### src/rtl/pid_cntrl_pipe.sv
// Two-stage pipelined PID balance controller with runtime gains and a power/ramp FSM.
// Optional output slew limiting is compiled in when SLEW_LMT_EN is defined.
module pid_cntrl_pipe #(
    parameter int IN_W      = 16,
    parameter int ERR_W     = 10,
    parameter int INT_W     = 18,
    parameter int OUT_W     = 12,
    parameter int TMR_W     = 27,
    parameter int FAST_SIM  = 1,
    parameter int SLEW_STEP = 16
) (
    input  logic                    clk,
    input  logic                    rst_n,
    input  logic                    vld,
    input  logic                    pwr_up,
    input  logic                    rider_off,
    input  logic signed [IN_W-1:0]  ptch,
    input  logic signed [IN_W-1:0]  ptch_rt,
    input  logic        [5:0]       kp,
    input  logic        [3:0]       d_shft,
    output logic signed [OUT_W-1:0] PID_cntrl,
    output logic                    cntrl_vld,
    output logic                    sat,
    output logic        [7:0]       ss_tmr
);

    // Handshake: vld is a single-cycle sample strobe with no back-pressure;
    // cntrl_vld is a single-cycle strobe two cycles after each accepted vld.

    localparam int P_W   = ERR_W + 7;
    localparam int D_W   = IN_W - 3;
    localparam int I_W   = INT_W - 3;
    // Kept wide enough that full-scale gains cannot wrap before saturation.
    localparam int SUM_W = (OUT_W + 4 > P_W + 2) ? OUT_W + 4 : P_W + 2;

    localparam logic [TMR_W-1:0] RAMP_STEP = (FAST_SIM != 0) ? TMR_W'(256) : TMR_W'(1);

    localparam logic signed [IN_W-1:0]  ERR_MAX = IN_W'((1 << (ERR_W - 1)) - 1);
    localparam logic signed [IN_W-1:0]  ERR_MIN = ~ERR_MAX;
    localparam logic signed [INT_W-1:0] I_MAX   = INT_W'((1 << (I_W - 1)) - 1);
    localparam logic signed [INT_W-1:0] I_MIN   = ~I_MAX;
    localparam logic signed [SUM_W-1:0] OUT_MAX = SUM_W'((1 << (OUT_W - 1)) - 1);
    localparam logic signed [SUM_W-1:0] OUT_MIN = ~OUT_MAX;

    typedef enum logic [1:0] {
        IDLE = 2'd0,
        RAMP = 2'd1,
        RUN  = 2'd2
    } state_t;

    state_t                  state;
    logic [TMR_W-1:0]        tmr;
    logic                    ss_full;
    logic                    active;

    logic signed [INT_W-1:0] integrator;
    logic signed [P_W-1:0]   p_reg;
    logic signed [D_W-1:0]   d_reg;
    logic                    s1_vld;

    logic signed [ERR_W-1:0] err;
    logic signed [P_W-1:0]   err_x;
    logic signed [P_W-1:0]   kp_x;
    logic signed [P_W-1:0]   p_nxt;
    logic signed [IN_W-1:0]  rt_shf;
    logic signed [D_W-1:0]   d_nxt;
    logic signed [INT_W-1:0] int_add;
    logic signed [INT_W-1:0] int_sum;
    logic                    int_ovf;

    logic signed [INT_W-1:0] int_shf;
    logic signed [I_W-1:0]   i_term;
    logic signed [SUM_W-1:0] sum;
    logic signed [OUT_W-1:0] sat_val;
    logic                    sat_clip;
    logic signed [OUT_W-1:0] out_nxt;
    logic                    sat_nxt;

    assign ss_tmr  = tmr[TMR_W-1 -: 8];
    assign ss_full = &ss_tmr;
    // Datapath runs only while powered and already out of IDLE; a falling
    // pwr_up kills the pipeline on the same edge the FSM returns to IDLE.
    assign active  = (state != IDLE) && pwr_up;

    // Stage 1 combinational terms
    always_comb begin
        if (ptch > ERR_MAX)
            err = ERR_MAX[ERR_W-1:0];
        else if (ptch < ERR_MIN)
            err = ERR_MIN[ERR_W-1:0];
        else
            err = ptch[ERR_W-1:0];
    end

    assign err_x   = P_W'(err);
    assign kp_x    = P_W'(kp);
    assign p_nxt   = err_x * kp_x;
    assign rt_shf  = ptch_rt >>> d_shft;
    assign d_nxt   = D_W'(-rt_shf);
    assign int_add = INT_W'(err);
    assign int_sum = integrator + int_add;
    assign int_ovf = (integrator[INT_W-1] == int_add[INT_W-1]) &&
                     (int_sum[INT_W-1] != integrator[INT_W-1]);

    // Integrator scaling into the I term
    always_comb begin
        if (FAST_SIM != 0) begin
            int_shf = integrator >>> 1;
            if (int_shf > I_MAX)
                i_term = I_MAX[I_W-1:0];
            else if (int_shf < I_MIN)
                i_term = I_MIN[I_W-1:0];
            else
                i_term = int_shf[I_W-1:0];
        end else begin
            int_shf = integrator >>> 6;
            i_term  = int_shf[I_W-1:0];
        end
    end

    // Stage 2 sum and output saturation
    always_comb begin
        sum = SUM_W'(p_reg) + SUM_W'(i_term) + SUM_W'(d_reg);
        if (sum > OUT_MAX) begin
            sat_val  = OUT_MAX[OUT_W-1:0];
            sat_clip = 1'b1;
        end else if (sum < OUT_MIN) begin
            sat_val  = OUT_MIN[OUT_W-1:0];
            sat_clip = 1'b1;
        end else begin
            sat_val  = sum[OUT_W-1:0];
            sat_clip = 1'b0;
        end
    end

`ifdef SLEW_LMT_EN
    localparam logic signed [OUT_W:0] SLEW = (OUT_W + 1)'(SLEW_STEP);
    logic signed [OUT_W:0] slew_diff;

    // Step limited against the last emitted word, which IDLE/reset force to 0.
    always_comb begin
        slew_diff = (OUT_W + 1)'(sat_val) - (OUT_W + 1)'(PID_cntrl);
        out_nxt   = sat_val;
        sat_nxt   = sat_clip;
        if (slew_diff > SLEW) begin
            out_nxt = PID_cntrl + OUT_W'(SLEW_STEP);
            sat_nxt = 1'b1;
        end else if (slew_diff < -SLEW) begin
            out_nxt = PID_cntrl - OUT_W'(SLEW_STEP);
            sat_nxt = 1'b1;
        end
    end
`else
    assign out_nxt = sat_val;
    assign sat_nxt = sat_clip;
`endif

    // Power / soft-start FSM
    always_ff @(posedge clk or negedge rst_n) begin
        if (!rst_n) begin
            state <= IDLE;
            tmr   <= '0;
        end else begin
            case (state)
                IDLE: begin
                    tmr <= '0;
                    if (pwr_up)
                        state <= RAMP;
                end
                RAMP: begin
                    if (!pwr_up) begin
                        state <= IDLE;
                        tmr   <= '0;
                    end else if (ss_full) begin
                        state <= RUN;
                    end else begin
                        tmr <= tmr + RAMP_STEP;
                    end
                end
                default: begin
                    if (!pwr_up) begin
                        state <= IDLE;
                        tmr   <= '0;
                    end
                end
            endcase
        end
    end

    // Two-stage datapath
    always_ff @(posedge clk or negedge rst_n) begin
        if (!rst_n) begin
            integrator <= '0;
            p_reg      <= '0;
            d_reg      <= '0;
            s1_vld     <= 1'b0;
            PID_cntrl  <= '0;
            cntrl_vld  <= 1'b0;
            sat        <= 1'b0;
        end else if (!active) begin
            integrator <= '0;
            s1_vld     <= 1'b0;
            PID_cntrl  <= '0;
            cntrl_vld  <= 1'b0;
            sat        <= 1'b0;
        end else begin
            s1_vld    <= vld;
            cntrl_vld <= s1_vld;
            if (vld) begin
                p_reg <= p_nxt;
                d_reg <= d_nxt;
            end
            if (rider_off)
                integrator <= '0;
            else if (vld && !int_ovf)
                integrator <= int_sum;
            if (s1_vld) begin
                PID_cntrl <= out_nxt;
                sat       <= sat_nxt;
            end
        end
    end

endmodule

### config.mk
export PLATFORM = ihp-sg13g2
export DESIGN_NAME = pid_cntrl_pipe
export DESIGN_NICKNAME = d
export VERILOG_FILES = /design/src/rtl/pid_cntrl_pipe.sv
export SDC_FILE = /design/constraint.sdc
export NUM_CORES = 1
export LEC_CHECK = 0
export BUFFER_PORTS_ARGS = -buffer_cell sg13g2_buf_4
export CORE_UTILIZATION = 34
export DETAILED_ROUTE_END_ITERATION = 10
export GPL_TIMING_DRIVEN = 0
export PLACE_DENSITY = 0.53
export SETUP_SLACK_MARGIN = 0.3
export SYNTH_ARGS = -nofsm -noshare
export SYNTH_HDL_FRONTEND = slang
export SYNTH_SLANG_ARGS = --single-unit
### constraint.sdc
create_clock -name clk -period 2.7 [get_ports clk]
set_input_delay 0.405 -clock clk [delete_from_list [all_inputs] [get_ports clk]]
set_output_delay 0.405 -clock clk [all_outputs]
set_load 0.005 [all_outputs]
---- Yosys cells after proc, flatten, opt, wreduce, memory -nomap -nowiden ----
Cells that the tools add are included.
cells by class
  $add $sub $neg .......................... 5
  multiply operators ...................... 1
  $lt $le $gt $ge ......................... 6
  equality and inequality tests ........... 9
  shift-type cells ........................ 1
  muxes and demuxes ....................... 26
  reductions and logical operators ........ 10
operators with widths
  operator                                                      number
  2-to-1 mux 27 bit                                             3
  2-to-1 mux 18 bit                                             3
  case mux 27 bit (2 select lines)                              1
  2-to-1 mux 12 bit                                             4
  2-to-1 mux 15 bit                                             2
  adder 27 x 9 -> 27 bit, second input constant                 1
  2-to-1 mux 10 bit                                             2
  adder 18 x 13 -> 19 bit                                       1
  > comparator 19 x 12 -> 1 bit, second input constant          1
  less-than comparator 19 x 12 -> 1 bit, second input constant  1
  adder 17 x 15 -> 18 bit                                       1
  adder 18 x 10 -> 18 bit                                       1
  > comparator 17 x 15 -> 1 bit, second input constant          1
  less-than comparator 17 x 15 -> 1 bit, second input constant  1
  multiplier 10 x 7 -> 17 bit                                   1
  > comparator 16 x 10 -> 1 bit, second input constant          1
  less-than comparator 16 x 10 -> 1 bit, second input constant  1
  >>> shifter 16 x 4 -> 13 bit                                  1
  negation 13 bit                                               1
  2-to-1 mux 2 bit                                              4
  AND reduction 8 bit                                           1
  2-to-1 mux 1 bit                                              6
  != test 3 bit, second input constant                          2
  case mux 2 bit (2 select lines)                               1
  other kinds (13)                                              16
storage, ports and cells
  register bits after elaboration ......... 92
  input bits .............................. 47
  output and inout port bits .............. 22

---- Depth between registers and ports, before layout ----
Gate-level depths: netlist (run 1).
  depth after elaboration ................. 11
  depth in mapped cells ................... 25
  mapped depth without buffers ............ 17

---- Least setup slack after synthesis (run 1) ----
OpenSTA, ideal clock, no wires.
  path kind ............................... input to register
  from .................................... input port ptch[14]
  to ...................................... register integrator[13]
  setup time .............................. 0.122 ns
  arrival time ............................ 2.817 ns
  path slack .............................. -0.239 ns
  stages on the path ...................... 23
  buffers on the path ..................... 6
  cell sequence ........................... nor4_2 -> buf_8 -> nand2_1 -> buf_4 -> and3_1 -> buf_2 -> o21ai_1 -> nand3_1 -> a221oi_1 -> nand2b_1 -> nand3_1 -> a21oi_1 -> nand2_2 -> a221oi_1 -> o21ai_1 -> buf_4 -> and4_1 -> a221oi_1 -> buf_4 -> buf_8 -> o21ai_1 -> xor2_1 -> nor2_1
between the ends
  word-level cells in the longest chain between the ends .. 9
  elaborated cells between the ends (all ways) .. 14
RTL lines
  what                                   line  text
  start: declaration                     17    input logic signed [IN_W-1:0] ptch,
  less-than comparator 16 x 10 -> 1 bit  89    else if (ptch < ERR_MIN)
  2-to-1 mux 10 bit                      89
  2-to-1 mux 10 bit *                    87    if (ptch > ERR_MAX)
  adder 18 x 10 -> 18 bit                101   assign int_sum = integrator + int_add;
  != test 1 bit                          103   (int_sum[INT_W-1] != integrator[INT_W-1]);
  logical AND 1 bit                      102   assign int_ovf = (integrator[INT_W-1] == int_add[INT_W-1]) &&
  zero test 1 bit                        215   else if (vld && !int_ovf)
  logical AND 1 bit                      215
  != test 3 x 2 -> 1 bit (no line)       -
  end signal: assignment                 216   integrator <= int_sum;
  end: declaration                       56    logic signed [INT_W-1:0] integrator;
Mark *: on every way between the ends. The rest lies on a longest branch, timed or not. The select of a mux whose other input is x is not followed.
A chain may end at the register's enable or synchronous reset.

---- Worst setup path after layout (run 1) ----
  from .................................... input port ptch[13]
  to ...................................... register integrator[4]
Same word-level chain as after synthesis.

==> impl_metrics.toml, run 1 <==
[timing]
post-route-period-util = 1.227
worst_slew_pin_slew_ns = 0.3355
min_period_ns = 3.312
max_freq_ghz = 0.3019
maxSlewViolCount = 0
report.final.hold_viol_count = 0
grt_setup_unrepaired = "yes"
finalClockSkew_ns = 0.008040
fanout_violations = 1
setup_viol = 38
layout_setup_ws_ns = -0.6120
slew_headroom = 0.8662
holdWs_ns = 0.2959

[detailed_routing]
ant_nets = 0
drt-initial-drc-count = 739
post_drt_via_cell_ratio = 6.076
drtPass1Iterations = 5
avgRoutedWirePerCell_um = 24.92
drc = 0
vias = 11850
wl_um = 48600

[run]
maxCapViolCount = 0

[setup_path]
reg2reg_depth = 28
crit_path_start_kind = "primary input"
slowest_stage = "a221oi_1"
cp.depth = 37
crit_type = "primary input to register"
cp_data_required_time_ns = 2.88
end_kind = "register"
cp.arrival_ns = 3.49
crit_path_max_fanout = 7
crit_path_frequent_cell = "buf_1"
cp.buffers_inverters = 26
critPathTopFamily = "buffers and inverters"
cpPeakStageDelay_ns = 0.22

[logic_synthesis]
synth_area_leaders = "dfrbpq_1, o21ai_1, xnor2_1"
yosysTopAreaCellShare = 0.2122
synth_fp_nets = 1645
synth.avg_cell_area_sq_um = 11.99
syn_inst = 1598
yosys_register_bits = 83
synth_area_sq_mm = 0.01916
yosys_warnings = 1
ys_seq_area_frac = 0.2122
post_synth_num_cell_types = 37
yosys.area.top_type = "dfrbpq_1"

[layout]
final_cell_mix = "buf_1, o21ai_1, nand2_1"
final_cells = 1950
num_antenna_cells = 0
fillers = 3556
fin_util = 0.4378
largest_reg_flops = 19
final_common_cell = "buf_1"
drive_above_1_share = 0.1703
nNetsFinal = 1986
syn_to_final_growth_pct = 26.95

[power]
p_leak_nw = 2091
powerDensity_mw_per_mm2 = 248.7
power.total_mw = 6.050
vdd_drop_max_mv = 9.633

[die]
die_h_um = 272.4
die_w_um = 272.4
io_pins = 69
rows = 62
core-area_sq_mm = 0.05557
die-area_sq_mm = 0.07421
floorplan.initialDensity = 0.3448
num_tap_cells = 0

[status]
status = "finished with violations"
violations = "fanout limit, setup timing"

[global_routing]
grt_max_degree = 17
grt_pass1_vias = 11670
grt_overflow = 0
grt_pass1_wl_um = 75030
grt_usage = 0.08471
antenna_found_initial = 0

[placed_design]
dpl.hpwl_um = 36990
dp_cells = 1721
portBuffers = 48
gp_congestion = 0.4940
post-place-ws_ns = -1.234

[clock_tree]
cts_tree = "built"
root_buffer = "buf_8"
cts_sinks = 83
path_clk_slew_ns = 0.03
cts_buffer_depth = 2
cts_buffers = 17
h-tree-depth = 4
clk_latency_ns = 0.30
cts_hold_buf = 0

[min_path]
hp-class = "register to register"
whs_path_depth = 1
kinds of logic after synthesis:
kind of cell	count (synthesis)	synth area share
compound gates	405	0.2089
xor+xnor	159	0.1204
buf+inv	274	0.1154
flops	83	0.2122
mux	43	0.05113
simple gates	634	0.2919
layer usage:
layer   GRT usage  up-vias  wire, um  part of all wire
Metal5          0        -        12           0.00025
Metal4   0.006748        2      2761             0.057
Metal3     0.1353      363     20900              0.43
Metal2     0.2039     5341     24920              0.51
Metal1          -     6143         -                 -
power by group:
part / switching [mW] / internal, mW
clock network: 0.453 / 0.902
logic: 1.51 / 1.26
registers: 0.0652 / 1.86
through the flow:
stage                     setup TNS [ns]  cell area, sq um
after floorplan                   -2.765             19500
after global placement            -15.32             20190
after detailed placement          -33.86             20740
after CTS                         -8.843             23830
after global routing              -21.50             24330
final                             -12.37             24330
repair_timing:
action,CTS,global route
pin swaps,105,71
hold endpoints to repair,0,0
gates resized for setup,170,52
cloned,0,0
endpoints found under the setup margin,46,46
setup buffers,162,37
path summary, 6_finish.rpt:
kind / start / end / slack, ns
min in group asynchronous: rst_n / p_reg[14] / 0.60
worst max-delay path: ptch[13] / integrator[4] / -0.61
worst min-delay path: tmr[13] / tmr[13] / 0.30
worst max register to register: integrator[15] / PID_cntrl[3] / -0.27
worst min register to register: tmr[13] / tmr[13] / 0.30
max in group asynchronous: rst_n / tmr[23] / 1.30
layout make-up:
| cell class | count | area (sq um) | share of cell area |
|---|---|---|---|
| buffer | 212 | 2328 | 0.09569 |
| clock buffer | 17 | 749.3 | 0.03080 |
| clock inverter | 13 | 70.76 | 0.002909 |
| inverter | 62 | 362.9 | 0.01492 |
| multi-input combinational | 1241 | 13260 | 0.5449 |
| sequential | 83 | 4070 | 0.1673 |
| timing repair buffer | 322 | 3491 | 0.1435 |
synth_stat cells:
| master | count |
|---|---|
| a21o_1 | 32 |
| a21oi_1 | 119 |
| a21oi_2 | 5 |
| a221oi_1 | 24 |
| a22oi_1 | 31 |
| and2_1 | 50 |
| and3_1 | 20 |
| and4_1 | 12 |
| buf_1 | 156 |
| buf_16 | 1 |
| buf_2 | 31 |
| buf_4 | 17 |
| buf_8 | 7 |
| dfrbpq_1 | 83 |
| inv_1 | 60 |
| inv_2 | 2 |
| mux2_1 | 33 |
| mux4_1 | 10 |
| nand2_1 | 173 |
| nand2_2 | 4 |
| nand2b_1 | 48 |
| nand3_1 | 62 |
| nand3b_1 | 11 |
| nand4_1 | 23 |
| nor2_1 | 120 |
| nor2_2 | 1 |
| nor2b_1 | 19 |
| nor3_1 | 30 |
| nor3_2 | 6 |
| nor4_1 | 13 |
| nor4_2 | 2 |
| o21ai_1 | 194 |
| or2_1 | 27 |
| or3_1 | 10 |
| or4_1 | 3 |
| xnor2_1 | 113 |
| xor2_1 | 46 |
Power figures use the tool's default switching activity.
==> run 2, diff against run 1 <==
--- a/config.mk
+++ b/config.mk
@@ -9,7 +9,6 @@
 export CORE_UTILIZATION = 34
 export DETAILED_ROUTE_END_ITERATION = 10
 export GPL_TIMING_DRIVEN = 0
-export PLACE_DENSITY = 0.53
 export SETUP_SLACK_MARGIN = 0.3
 export SYNTH_ARGS = -nofsm -noshare
 export SYNTH_HDL_FRONTEND = slang
==> run 2 against run 1 <==
  * The flow still finishes with violations (fanout limit, setup timing)
  * Global-route usage increased by 0.067 points
  * Via count increased by 6.3%
  * Total power increased by 0.76%
  * Routed wire length increased by 2.5%
  * Die area unchanged
  * Sequential cell count unchanged
  * Utilization increased by 1.6 points
  * Non-clock buffer count increased by 103
  * First-iteration DRC count increased by 12%
  * Fmax decreased by 1.9%
  * Clock-buffer cell count unchanged
  * Cell count increased by 5.3%
  * Largest power group unchanged
==> impl_metrics.toml, run 2 (synthesized netlist as in run 1, its figures left out) <==
[status]
status = "finished with violations"
violations = "fanout limit, setup timing"

[power]
p_sw_frac = 0.3361
power.total_mw = 6.096
p_int_mw = 4.045
vdd_drop_max_mv = 7.874
power_frac_seq = 0.316
netSwitchingPower_mw = 2.049
p_leak_nw = 2067
p_comb_frac = 0.463
powerDensity_mw_per_mm2 = 242.0
pwr-share-clk = 0.221

[layout]
final_cells = 2053
fillers = 3434
syn_to_final_growth_pct = 31.45
final_common_cell = "buf_1"
largest_reg_flops = 19
nNetsFinal = 2089
drive_above_1_share = 0.1739
num_antenna_cells = 0
final_cell_mix = "buf_1, o21ai_1, nand2_1"

[global_routing]
antenna_found_initial = 0
grt_max_degree = 17
grt_overflow = 0
grt_pass1_vias = 12070
grt_pass1_wl_um = 76910
grt_usage = 0.08538

[placed_design]
gp_congestion = 0.5067
portBuffers = 48
dp_cells = 1721
dpl.hpwl_um = 35420

[timing]
final.setup.tns_ns = -13.99
layout_setup_ws_ns = -0.6757
worst_slew_pin_slew_ns = 0.3013
report.final.hold_viol_count = 0
finalClockSkew_ns = 0.01789
post-route-period-util = 1.250
min_period_ns = 3.376
grt_setup_unrepaired = "yes"
fanout_violations = 1
max_freq_ghz = 0.2962
slew_headroom = 0.8799
maxSlewViolCount = 0
setup_viol = 39
holdWs_ns = 0.2945

[run]
maxCapViolCount = 0

[clock_tree]
path_clk_slew_ns = 0.03
cts_hold_buf = 0
cts_sinks = 83
cts_buffers = 17
cts_buffer_depth = 2
cts_tree = "built"
clk_latency_ns = 0.31
root_buffer = "buf_8"
h-tree-depth = 4

[die]
rows = 62
io_pins = 69
num_tap_cells = 0
die-area_sq_mm = 0.07421
die_h_um = 272.4
die_w_um = 272.4
core-area_sq_mm = 0.05557
floorplan.initialDensity = 0.3448

[setup_path]
end_kind = "register"
cp_data_required_time_ns = 2.87
slowest_stage = "and4_1"
cp.arrival_ns = 3.54
crit_type = "primary input to register"
cpPeakStageDelay_ns = 0.18
crit_path_frequent_cell = "buf_1"
crit_path_max_fanout = 5
crit_path_start_kind = "primary input"

[detailed_routing]
drc = 0
wl_um = 49820
avgRoutedWirePerCell_um = 24.27
drtPass1Iterations = 5
ant_nets = 0
dr_wl_metal3_um = 21490
post_drt_via_cell_ratio = 6.135
wl_metal4_um = 3629
vias = 12600
wl_metal2_um = 24650
drt-initial-drc-count = 830

[min_path]
hp-class = "register to register"
run 2: changes by cell type in the layout (fill, tap and decap cells not counted), moves of 3 or more:
cell     change
buf_8        -5
buf_4        +5
buf_2       +13
nor4_1       -3
a21oi_1      -4
nor4_2       +3
buf_1       +88
a21oi_2      +4
nand2_1      -3
nand2_2      +3
run 2: layer usage:
| metal | GRT usage | vias up | part of all wire |
|---|---|---|---|
| Metal1 | - | 6349 | - |
| Metal2 | 0.2076 | 5705 | 0.49 |
| Metal3 | 0.1329 | 532 | 0.43 |
| Metal4 | 0.008939 | 9 | 0.073 |
| Metal5 | 0 | - | 0.00086 |
run 2: through the flow:
step	setup slack, ns	util	area, sq um
2_1_floorplan	-0.1625	-	19500
3_3_place_gp	-0.6473	0.3634	20190
3_5_place_dp	-1.223	0.3732	20740
4_1_cts	-0.3133	0.4395	24420
5_1_grt	-0.8453	0.4533	25190
6_report	-0.6757	0.4533	25190
run 2: area by class of cell:
type	count	area, sq um	area share
Inverter	62	366.5	0.01455
Multi-Input combinational cell	1241	13310	0.5285
Sequential cell	83	4070	0.1616
Clock inverter	13	70.76	0.002809
Clock buffer	17	749.3	0.02975
Buffer	212	2411	0.09572
Timing Repair Buffer	425	4209	0.1671
run 2: worst max-delay path, delay by kind of cell:
| family | cells | cell delay (ns) |
|---|---|---|
| buf+inv | 27 | 1.96 |
| simple gates | 6 | 0.69 |
| compound gates | 4 | 0.35 |
| xor+xnor | 1 | 0.13 |
run 2: worst paths after layout:
path                                from             end  slack (ns)  depth (start not counted)
max                             ptch[11]   integrator[4]       -0.68                         38
min                              tmr[16]         tmr[16]        0.29                          1
max reg2reg                integrator[1]    PID_cntrl[0]       -0.50                         38
min reg2reg                      tmr[16]         tmr[16]        0.29                          1
max in group asynchronous          rst_n  integrator[13]        1.43                          5
min in group asynchronous          rst_n          tmr[9]        0.70                          3
run 2: power by group through the flow:
stage	Sequential, mW	Combinational [mW]	Clock (mW)
after CTS	1.92	2.70	1.36
after floorplan	1.91	1.89	0
after global routing	1.94	3.10	1.41
after global placement	1.94	2.29	0
final	1.93	2.82	1.35
after detailed placement	1.94	2.39	0
run 2: timing repair:
action,in CTS,in global routing
setup buffers,240,62
setup endpoints to repair,47,46
pin swaps,122,85
resized for setup,182,72
